### config.mk
export PLATFORM = asap7
export DESIGN_NAME = runway_scheduler
export DESIGN_NICKNAME = d
export VERILOG_FILES = /design/src/rtl/runway_scheduler.sv
export SDC_FILE = /design/constraint.sdc
export NUM_CORES = 1
export LEC_CHECK = 0
export ABC_AREA = 0
export BUFFER_PORTS_ARGS = -buffer_cell BUFx2_ASAP7_75t_R
export CAP_MARGIN = 10
export CORE_ASPECT_RATIO = 2
export CORE_MARGIN = 1
export CORE_UTILIZATION = 45
export CORNER = BC
export DETAILED_ROUTE_END_ITERATION = 12
export PLACE_DENSITY = 0.65
export SLEW_MARGIN = 20
export SYNTH_ARGS = -nofsm -noshare
export SYNTH_HDL_FRONTEND = slang
export SYNTH_SLANG_ARGS = --single-unit
### constraint.sdc
# times in ps, capacitances in fF
create_clock -name CLK -period 280 [get_ports CLK]
set_input_delay 14 -clock CLK [delete_from_list [all_inputs] [get_ports CLK]]
set_output_delay 14 -clock CLK [all_outputs]
set_load 10 [all_outputs]
### src/rtl/runway_scheduler.sv
// runway_scheduler: two-queue runway arbiter with landing priority and weather gating.
// Define RUNWAY_FAIRNESS_EN to let a takeoff through after three landings it waited behind.
module runway_scheduler #(
    parameter int QDEPTH     = 4,
    parameter int OCC_CYCLES = 4
) (
    input  logic       CLK,
    input  logic       RST,
    input  logic       land_req,
    input  logic [3:0] land_id,
    input  logic       takeoff_req,
    input  logic [3:0] takeoff_id,
    input  logic       severe_weather,
    input  logic       emergency_landing_alert,
    output logic       grant_valid,
    output logic [3:0] grant_id,
    output logic       grant_is_land,
    output logic       runway_busy,
    output logic [3:0] land_count,
    output logic [3:0] takeoff_count,
    output logic       land_drop,
    output logic       takeoff_drop,
    output logic [1:0] sched_state
);
    localparam int PW = $clog2(QDEPTH);
    localparam logic [3:0] QD = 4'(QDEPTH);
    localparam logic [3:0] OCC_LAST = 4'(OCC_CYCLES - 1);

    typedef enum logic [1:0] {IDLE = 2'b00, LAND = 2'b01, TAKEOFF = 2'b10, GAP = 2'b11} state_t;

    state_t        state;
    logic [3:0]    land_mem [QDEPTH];
    logic [3:0]    tk_mem [QDEPTH];
    logic [PW-1:0] land_wp, land_rp, tk_wp, tk_rp;
    logic [3:0]    occ;
    logic          tk_ok, fair_pick, land_pop, tk_pop, land_push, tk_push;

`ifdef RUNWAY_FAIRNESS_EN
    logic [1:0] fair_cnt;

    // Counts landings that jumped a waiting takeoff; cleared by any takeoff.
    always_ff @(posedge CLK or negedge RST) begin
        if (!RST)
            fair_cnt <= 2'd0;
        else if (tk_pop)
            fair_cnt <= 2'd0;
        else if (land_pop && takeoff_count != 4'd0 && fair_cnt != 2'd3)
            fair_cnt <= fair_cnt + 2'd1;
    end

    // tk_ok already excludes emergency_landing_alert, which suppresses the override.
    assign fair_pick = fair_cnt == 2'd3 && tk_ok;
`else
    assign fair_pick = 1'b0;
`endif

    always_comb begin
        tk_ok     = takeoff_count != 4'd0 && !severe_weather && !emergency_landing_alert;
        land_pop  = state == IDLE && land_count != 4'd0 && !fair_pick;
        tk_pop    = state == IDLE && tk_ok && (land_count == 4'd0 || fair_pick);
        land_push = land_req && (land_count < QD || land_pop);
        tk_push   = takeoff_req && (takeoff_count < QD || tk_pop);
    end

    always_ff @(posedge CLK) begin
        if (land_push) land_mem[land_wp] <= land_id;
        if (tk_push) tk_mem[tk_wp] <= takeoff_id;
    end

    always_ff @(posedge CLK or negedge RST) begin
        if (!RST) begin
            state         <= IDLE;
            occ           <= 4'd0;
            grant_valid   <= 1'b0;
            grant_id      <= 4'd0;
            grant_is_land <= 1'b0;
            land_drop     <= 1'b0;
            takeoff_drop  <= 1'b0;
            land_count    <= 4'd0;
            takeoff_count <= 4'd0;
            land_wp       <= '0;
            land_rp       <= '0;
            tk_wp         <= '0;
            tk_rp         <= '0;
        end else begin
            grant_valid   <= land_pop || tk_pop;
            land_drop     <= land_req && !land_push;
            takeoff_drop  <= takeoff_req && !tk_push;
            land_count    <= land_count + {3'b0, land_push} - {3'b0, land_pop};
            takeoff_count <= takeoff_count + {3'b0, tk_push} - {3'b0, tk_pop};
            if (land_push) land_wp <= land_wp + 1'b1;
            if (land_pop) land_rp <= land_rp + 1'b1;
            if (tk_push) tk_wp <= tk_wp + 1'b1;
            if (tk_pop) tk_rp <= tk_rp + 1'b1;
            case (state)
                IDLE: begin
                    if (land_pop || tk_pop) begin
                        state         <= land_pop ? LAND : TAKEOFF;
                        grant_id      <= land_pop ? land_mem[land_rp] : tk_mem[tk_rp];
                        grant_is_land <= land_pop;
                        occ           <= OCC_LAST;
                    end
                end
                LAND, TAKEOFF: begin
                    if (occ == 4'd0)
                        state <= GAP;
                    else
                        occ <= occ - 4'd1;
                end
                default: state <= IDLE;
            endcase
        end
    end

    assign runway_busy = state != IDLE;
    assign sched_state = state;
endmodule

==> metrics, run 1 <==
library cells used by synthesis=34; die width=9.10 um; Detailed Place HPWL=643 um; Sinks on Clock Net=62; nets@finish=418; routability congestion estimate=0.559; Finish-stage setup viols=0; Skew-Pair Late Insertion Delay=46 ps; hold-fix buffers at CTS=20; Area Growth Syn to Fin=20.9%; buffers inserted during post-CTS setup optimization=0; Worst Tran Pin Value=113 ps; count of endpoints failing hold in the final timing report=0; vias in the first global route=2950; mean instance size in the synthesized netlist=0.142 sq um; cell area after synthesis=45.3 sq um; post-detailed-routing wire length=824 um; wire length of the first global-routing pass=1.38 mm; Antenna diodes=0; Die Area=147 sq um; most frequent standard cell in the layout excluding fill and tap cells=BUFx2_ASAP7_75t_R; layout cell share with drive strength beyond 1=35.6%; core region area=98.6 sq um; H-tree depth=3; clock tree from TritonCTS=done; number of max-capacitance violations reported=0; worst hold margin=2.24 ps; per-cell routed wire length=1.61 um; critical path capture point type=register; Vias=3010; power density cells=33400 nW/um^2; commonest cells after routing, fill and taps aside=BUFx2_ASAP7_75t_R (53), INVx1_ASAP7_75t_R (45), NAND2x1_ASAP7_75t_R (43); I/O Buffers=32; total power after layout=1.83 mW; die boundary height=16.2 um; # IOs=33; maximum clock frequency=4420 MHz; number of max-slew violations in the final report=0; reg2reg setup slack=54 ps; Inst Count DP=475; Resized Gates After CTS=0; post-synthesis sequential area ratio=45.7%; Peak VDD IR=6190 uV; shortest clock period the worst path allows after layout=226 ps; number of remaining DRC errors=0; sum of negative setup slack=0 ps; overall fraction of global-route tracks in use=7.41%; ratio of final minimum period to clock period=80.9%; category of the most critical setup path=register to register; maximum root-to-sink buffer count=2; number of DRC violations after detailed-routing iteration 0=71; fillcell total=542; starting utilization of the core area=46.0%; largest clock skew in the final design=2.53 ps; kind of path behind the tightest hold check=primary input to asynchronous set/reset pin; Root Driver=BUFx4_ASAP7_75t_R; synthesized instance count=319; worst-path maximum fanout=10; static leakage=30.6 nW; Finished Layout Cells=511; row count=52; global route overflow=0; Worst slew margin=64.6%; RSZ-0062 raised after global routing=false; arrival time of data at the critical path endpoint=260 ps; number of warnings printed during yosys synthesis=1; First-pass DRT Iterations=4; Antenna Nets Post-Route=0; TritonCTS buffer count=9; startpoint types=register; maximum number of pins on one net before global-route repair=31; register bit total from synthesis=62; Clock Pin Slew Worst Setup and Hold Paths=17 ps; outcome=finished clean; Required @ worst endpoint=314 ps; drt via density=5.89
[metrics by stage]
stage | util [%] | setup slack (ps) | area [sq um]
2_1_floorplan | - | 48.6 | 46.6
3_3_place_gp | 51.8 | 55.6 | 51.1
3_5_place_dp | 51.8 | 54.4 | 51.1
4_1_cts | 55.6 | 53.2 | 54.8
5_1_grt | 55.6 | 46.9 | 54.8
6_report | 55.6 | 53.6 | 54.8
[cells by family after synthesis]
logic type / Yosys count / share of synthesized area, %
compound gates: 74 / 18.9
other cells: 1 / 0.0965
fa+ha+maj: 2 / 0.900
flops: 62 / 45.7
xor+xnor: 14 / 4.95
buf+inv: 62 / 7.78
simple gates: 104 / 21.7
[synth_stat cells (all sizes together)]
cell / number / area, sq um
AND2: 8 / 0.700
AND3: 5 / 0.437
AND4: 8 / 0.860
AND5: 2 / 0.233
AO21: 5 / 0.437
AO221: 2 / 0.292
AO32: 9 / 1.05
AOI21: 3 / 0.350
AOI22: 1 / 0.146
BUF: 15 / 1.44
DFFASRHQN: 30 / 11.4
DFFHQN: 32 / 9.33
FA: 2 / 0.408
INV: 47 / 2.08
NAND2: 43 / 3.76
NAND3: 1 / 0.292
NOR2: 13 / 1.14
NOR3: 2 / 0.321
OA21: 18 / 1.84
OA211: 21 / 2.45
OAI21: 6 / 0.700
OAI22: 9 / 1.31
OR2: 4 / 0.350
OR3: 8 / 0.700
OR4: 8 / 0.816
OR5: 2 / 0.233
TIEHI: 1 / 0.0437
XNOR2: 12 / 1.92
XOR2: 2 / 0.321
[power breakdown]
part / total (mW) / switching (mW) / leakage [nW] / internal (mW)
logic: 0.848 / 0.447 / 20.7 / 0.401
clock network: 0.333 / 0.128 / 2.02 / 0.205
registers: 0.651 / 0.133 / 7.92 / 0.518
total: 1.83 / 0.708 / 30.6 / 1.12
[registers in the layout, indices dropped and copies added, names as in the netlist]
signal and cells:
grant_id 4, land_count 4, takeoff_drop 1, tk_wp 2
grant_is_land 1, tk_mem 16, land_rp 2, land_wp 2
sched_state 2, takeoff_count 4, grant_valid 1, land_mem 16
occ 4, land_drop 1, tk_rp 2
[layout make-up]
type	count	area, sq um	area share, %
tap	104	3.03	5.53
inverter	47	2.08	3.80
timing repair buffer	58	4.32	7.87
sequential	62	20.7	37.8
clock inverter	3	0.219	0.399
tie	30	1.31	2.39
clock buffer	13	2.10	3.83
multi-input combinational	194	21.1	38.4
[routing by layer]
| metal | vias to the layer above | global-route usage [%] | routed length [um] |
|---|---|---|---|
| M7 | - | 0 | 0 |
| M6 | 0 | 0 | 0 |
| M5 | 0 | 2.52 | 20 |
| M4 | 18 | 2.15 | 54 |
| M3 | 127 | 16.4 | 456 |
| M2 | 1650 | 14.8 | 293 |
| M1 | 1215 | - | - |
[path summary, 6_finish.rpt]
check,endpoint,start,depth (start not counted)
max,takeoff_count[2]$_DFF_PN0_,takeoff_count[3]$_DFF_PN0_,7
min,land_wp[1]$_DFFE_PN0P_,RST,3
max reg2reg,takeoff_count[2]$_DFF_PN0_,takeoff_count[3]$_DFF_PN0_,7
min reg2reg,tk_mem[3][1]$_DFFE_PP_,tk_mem[3][1]$_DFFE_PP_,1
max in group asynchronous,takeoff_count[2]$_DFF_PN0_,RST,3
min in group CLK,land_drop$_DFF_PN0_,land_req,4
[worst max-delay path: stages (launching register included)]
cell	delay [ps]
DFFASRHQNx1_ASAP7_75t_R	44
AND4x2_ASAP7_75t_R	29
OR3x1_ASAP7_75t_R	33
OR3x1_ASAP7_75t_R	26
AOI21x1_ASAP7_75t_R	13
FAx1_ASAP7_75t_R	19
XNOR2x2_ASAP7_75t_R	29
XNOR2x2_ASAP7_75t_R	20
Power figures use the tool's default switching activity.
==> run 2, diff against run 1 <==
- clock period: 280 -> 220 ps (I/O delays scaled with it)
==> run 2 against run 1 <==
Net effect:
- combinational power is 40% higher
- routed wire length rose by 4.1%
- worst setup slack got worse by 44 ps
- count of clock-buffer cells in the layout shrank 1
- critical path type unchanged
- largest power group unchanged
==> metrics, run 2 (synthesis results as in run 1) <==
static leakage=31.3 nW; launching point of the worst reg2reg path=land_count[1]$_DFF_PN0_; fraction of power consumed by the clock network=16.1%; launching instance or port of the critical path=land_count[1]$_DFF_PN0_; internal power component=1.42 mW; post-detailed-routing wire length=858 um; Area Growth Syn to Fin=22.7%; outcome=finished clean; nets@finish=429; clock tree from TritonCTS=done; number of DRC violations after detailed-routing iteration 0=74; commonest cells after routing, fill and taps aside=BUFx2_ASAP7_75t_R (52), INVx1_ASAP7_75t_R (45), NAND2x1_ASAP7_75t_R (42); ratio of final minimum period to clock period=95.7%; per-cell routed wire length=1.64 um; Die Area=147 sq um; number of max-capacitance violations reported=0; Antenna Nets Post-Route=0; First-pass DRT Iterations=3; Finish-stage setup viols=0; share of total power consumed by net switching=39.4%; maximum root-to-sink buffer count=2; Peak VDD IR=7970 uV; critical path capture point type=register; die width=9.10 um; H-tree depth=3; Root Driver=BUFx4_ASAP7_75t_R; total power after layout=2.34 mW; category of the most critical setup path=register to register; finished layout cell area=55.6 sq um; Required @ worst endpoint=252 ps; Crit Reg-Reg Endpoint=land_count[2]$_DFF_PN0_; die boundary height=16.2 um; Clock Pin Slew Worst Setup and Hold Paths=16 ps; vias in the first global route=3030; layout cell share with drive strength beyond 1=37.6%; net switching power of the design=0.922 mW; count of endpoints failing hold in the final timing report=0; logic depth of the worst register-to-register path=7; Finished Layout Cells=522; worst-path maximum fanout=7; kind of path behind the tightest hold check=primary input to asynchronous set/reset pin; largest clock skew in the final design=2.62 ps; Inst Count DP=486; largest registers in the final layout=land_mem: 16 flops, tk_mem: 16 flops; maximum number of pins on one net before global-route repair=31; relative contribution of sequential cells to total power=33.0%; maximum clock frequency=4750 MHz; overall fraction of global-route tracks in use=7.71%; Worst Tran Pin Value=104 ps; core region area=98.6 sq um; TritonCTS buffer count=9; Sinks on Clock Net=62; routability congestion estimate=0.551; sum of negative setup slack=0 ps; row count=52; wire length of the first global-routing pass=1.42 mm; RSZ-0062 raised after global routing=false; arrival time of data at the critical path endpoint=243 ps; Detailed Place HPWL=641 um; most frequent standard cell in the layout excluding fill and tap cells=BUFx2_ASAP7_75t_R; global route overflow=0; starting utilization of the core area=46.0%; startpoint types=register; reg2reg setup slack=9 ps; shortest clock period the worst path allows after layout=211 ps; share of total power in combinational logic=50.9%; buffers inserted during post-CTS setup optimization=0; Antenna diodes=0; number of max-slew violations in the final report=0; Worst slew margin=67.5%; # IOs=33; power density cells=42100 nW/um^2; final core utilization=56.4%; drt via density=5.99; Vias=3128; number of remaining DRC errors=0; Skew-Pair Late Insertion Delay=46 ps; dpl cell area=52.2 sq um; I/O Buffers=32
==> run 2: power by group through the flow <==
stage / logic, mW / clock network [mW] / registers, mW
4_1_cts: 1.20 / 0.380 / 0.773
6_report: 1.19 / 0.376 / 0.772
3_5_place_dp: 1.19 / 0 / 0.787
3_3_place_gp: 1.17 / 0 / 0.783
2_1_floorplan: 1.01 / 0 / 0.790
5_1_grt: 1.24 / 0.392 / 0.782
==> run 2: layer usage <==
metal / vias to the layer above / track usage (%) / wire length (um)
M6: 0 / 0 / 0
M7: - / 0 / 0
M1: 1237 / - / -
M3: 144 / 16.3 / 469
M4: 22 / 1.91 / 58
M5: 0 / 2.71 / 22
M2: 1725 / 16.6 / 308
==> run 2: area by class of cell <==
type                            instances  area (sq um)
Multi-Input combinational cell        194          21.2
Inverter                               47          2.10
Fill cell                             575          42.9
Tie cell                               30          1.31
Sequential cell                        62          20.7
Timing Repair Buffer                   69          5.28
Tap cell                              104          3.03
Clock inverter                          4         0.306
Clock buffer                           12          1.71
==> run 2: worst max-delay path, cell delays in order (launching register included) <==
cell and delay [ps]:
DFFASRHQNx1_ASAP7_75t_R 44, AND4x1_ASAP7_75t_R 32, BUFx3_ASAP7_75t_R 22, NOR3x1_ASAP7_75t_R 21, AO21x1_ASAP7_75t_R 24, NAND2x1_ASAP7_75t_R 12
FAx1_ASAP7_75t_R 16, XNOR2x2_ASAP7_75t_R 24
==> run 2: what timing repair did <==
action	4_1_cts	5_1_grt
hold buffers	20	0
resized for setup	0	0
endpoints found under the hold margin	64	0
==> run 2: stage by stage <==
| stage | hold WS (ps) | setup slack, ps |
|---|---|---|
| finish | 1.02 | 9.42 |
| global route | 1.08 | 2.60 |
| CTS | 1.67 | 9.47 |
| detailed placement | 29.3 | 12.8 |
| global placement | 29.5 | 16.8 |
| floorplan | -5.90 | -8.53 |
==> run 2: worst max path at each step <==
stage                            endpoint  cells past startpoint
2_1_floorplan  takeoff_count[2]$_DFF_PN0_                      8
3_3_place_gp      land_count[2]$_DFF_PN0_                      7
3_5_place_dp      land_count[2]$_DFF_PN0_                      7
4_1_cts           land_count[2]$_DFF_PN0_                      7
5_1_grt           land_count[2]$_DFF_PN0_                      7
6_report          land_count[2]$_DFF_PN0_                      7
==> run 3, diff against run 2 <==
- CORE_ASPECT_RATIO: 2 -> default
- RECOVER_POWER: default -> 100
==> run 3 against run 2 <==
Net effect:
- critical path depth unchanged
- via count down 0.16%
- largest cell class unchanged
- sequential power down 1%
- utilization down 0.79 points
- clock skew up 0.79 ps
- worst setup slack worse by 3.2 ps
- highest routed layer unchanged
- power down 4.5%
- die area down 1.7%
==> metrics, run 3 (synthesis results as in run 1) <==
outcome=finished clean; count of endpoints failing hold in the final timing report=0; Finish-stage setup viols=0; shortest clock period the worst path allows after layout=214 ps; maximum number of pins on one net before global-route repair=31; Inst Count DP=455; number of DRC violations after detailed-routing iteration 0=76; most frequent standard cell in the layout excluding fill and tap cells=BUFx2_ASAP7_75t_R; category of the most critical setup path=register to register; static leakage=30.5 nW; TritonCTS buffer count=9; largest clock skew in the final design=3.41 ps; power density cells=41400 nW/um^2; overall fraction of global-route tracks in use=7.27%; Antenna diodes=0; least setup slack across all paths after layout=6.18 ps; number of max-capacitance violations reported=0; global route overflow=0; vias in the first global route=3040; Sinks on Clock Net=62; number of max-slew violations in the final report=0; Peak VDD IR=14800 uV; Required @ worst endpoint=252 ps; Clock Pin Slew Worst Setup and Hold Paths=23 ps; Worst slew margin=69.0%; ratio of final minimum period to clock period=97.2%; Root Driver=BUFx2_ASAP7_75t_R; number of remaining DRC errors=0; H-tree depth=3; largest registers in the final layout=land_mem: 16 flops, tk_mem: 16 flops; Antenna Nets Post-Route=0; maximum root-to-sink buffer count=2; Die Area=145 sq um; core region area=97.1 sq um; kind of path behind the tightest hold check=primary input to register; Area Growth Syn to Fin=19.2%; routability congestion estimate=0.539; # IOs=33; startpoint types=register; fillcell total=536; worst setup slack after placement=10.8 ps; Finished Layout Cells=492; starting utilization of the core area=46.7%; die boundary height=12.0 um; commonest cells after routing, fill and taps aside=BUFx2_ASAP7_75t_R (75), INVx1_ASAP7_75t_R (45), NAND2x1_ASAP7_75t_R (42); nets@finish=431; per-cell routed wire length=1.66 um; RSZ-0062 raised after global routing=false; drt via density=6.35; First-pass DRT Iterations=3; row count=36; Detailed Place HPWL=607 um; critical path capture point type=register; I/O Buffers=32; sum of negative setup slack=0 ps; layout cell share with drive strength beyond 1=37.4%; post-detailed-routing wire length=819 um; die width=12.0 um; Vias=3123; Worst Tran Pin Value=99.3 ps; worst hold margin=0.572 ps; maximum clock frequency=4680 MHz; worst-path maximum fanout=4; arrival time of data at the critical path endpoint=246 ps; Skew-Pair Late Insertion Delay=45 ps; wire length of the first global-routing pass=1.40 mm; clock tree from TritonCTS=done
## run 3: cell count changes in the layout (fill, tap and decap cells not counted), sizes merged
cell / delta
BUF: +4
INV: -2
## run 3: timing repair
item / in CTS / in global routing
hold endpoints to repair: 64 / 0
hold buffers: 21 / 0
gates resized for setup: 0 / 1
setup buffers: 0 / 0
setup endpoints to repair: 0 / 1
## run 3: where the power goes
| group | internal [mW] | switching (mW) | total, mW |
|---|---|---|---|
| Clock | 0.147 | 0.156 | 0.304 |
| Combinational | 0.537 | 0.634 | 1.17 |
| Sequential | 0.657 | 0.105 | 0.762 |
## run 3: final cells by class
class | instances | area, sq um | share of cell area (%)
Clock buffer | 14 | 1.43 | 2.64
Clock inverter | 2 | 0.146 | 0.270
Inverter | 47 | 2.10 | 3.89
Multi-Input combinational cell | 194 | 21.0 | 38.8
Sequential cell | 62 | 20.7 | 38.3
Tap cell | 72 | 2.10 | 3.89
Tie cell | 30 | 1.31 | 2.43
Timing Repair Buffer | 71 | 5.26 | 9.74
## run 3: through the flow
step	power (mW)	cell area (sq um)	utilization, %
5_1_grt	2.31	54.0	55.6
4_1_cts	2.27	54.4	56.0
6_report	2.24	54.0	55.6
3_5_place_dp	1.97	51.3	52.8
3_3_place_gp	1.96	51.3	52.8
2_1_floorplan	1.80	46.7	-
## run 3: routing by layer
metal / global-route usage, % / vias up / wire length, um
M4: 2.06 / 27 / 54
M5: 2.64 / 0 / 26
M2: 17.0 / 1723 / 338
M7: 0 / - / 0
M3: 14.0 / 131 / 400
M1: - / 1242 / -
M6: 0 / 0 / 0
## run 3: worst paths after layout
kind                                            start                          to  slack, ps  cells past startpoint
hold / removal                            takeoff_req      takeoff_drop$_DFF_PN0_        0.6                      2
hold reg to reg                tk_mem[3][3]$_DFFE_PP_      tk_mem[3][3]$_DFFE_PP_         36                      1
min in group asynchronous                         RST      land_wp[1]$_DFFE_PN0P_          9                      4
setup / recovery           takeoff_count[0]$_DFF_PN0_  takeoff_count[2]$_DFF_PN0_          6                      7
max in group asynchronous                         RST     grant_id[1]$_DFFE_PN0P_        185                      4
setup reg to reg           takeoff_count[0]$_DFF_PN0_  takeoff_count[2]$_DFF_PN0_          6                      7
## run 3: worst max-delay path, cell delays in order (launching register included)
cell and delay [ps]:
DFFASRHQNx1_ASAP7_75t_R 45, AND4x2_ASAP7_75t_R 19, OR3x1_ASAP7_75t_R 28, OR3x2_ASAP7_75t_R 32, AOI21x1_ASAP7_75t_R 14, FAx1_ASAP7_75t_R 16, XNOR2x2_ASAP7_75t_R 24, XNOR2x2_ASAP7_75t_R 20
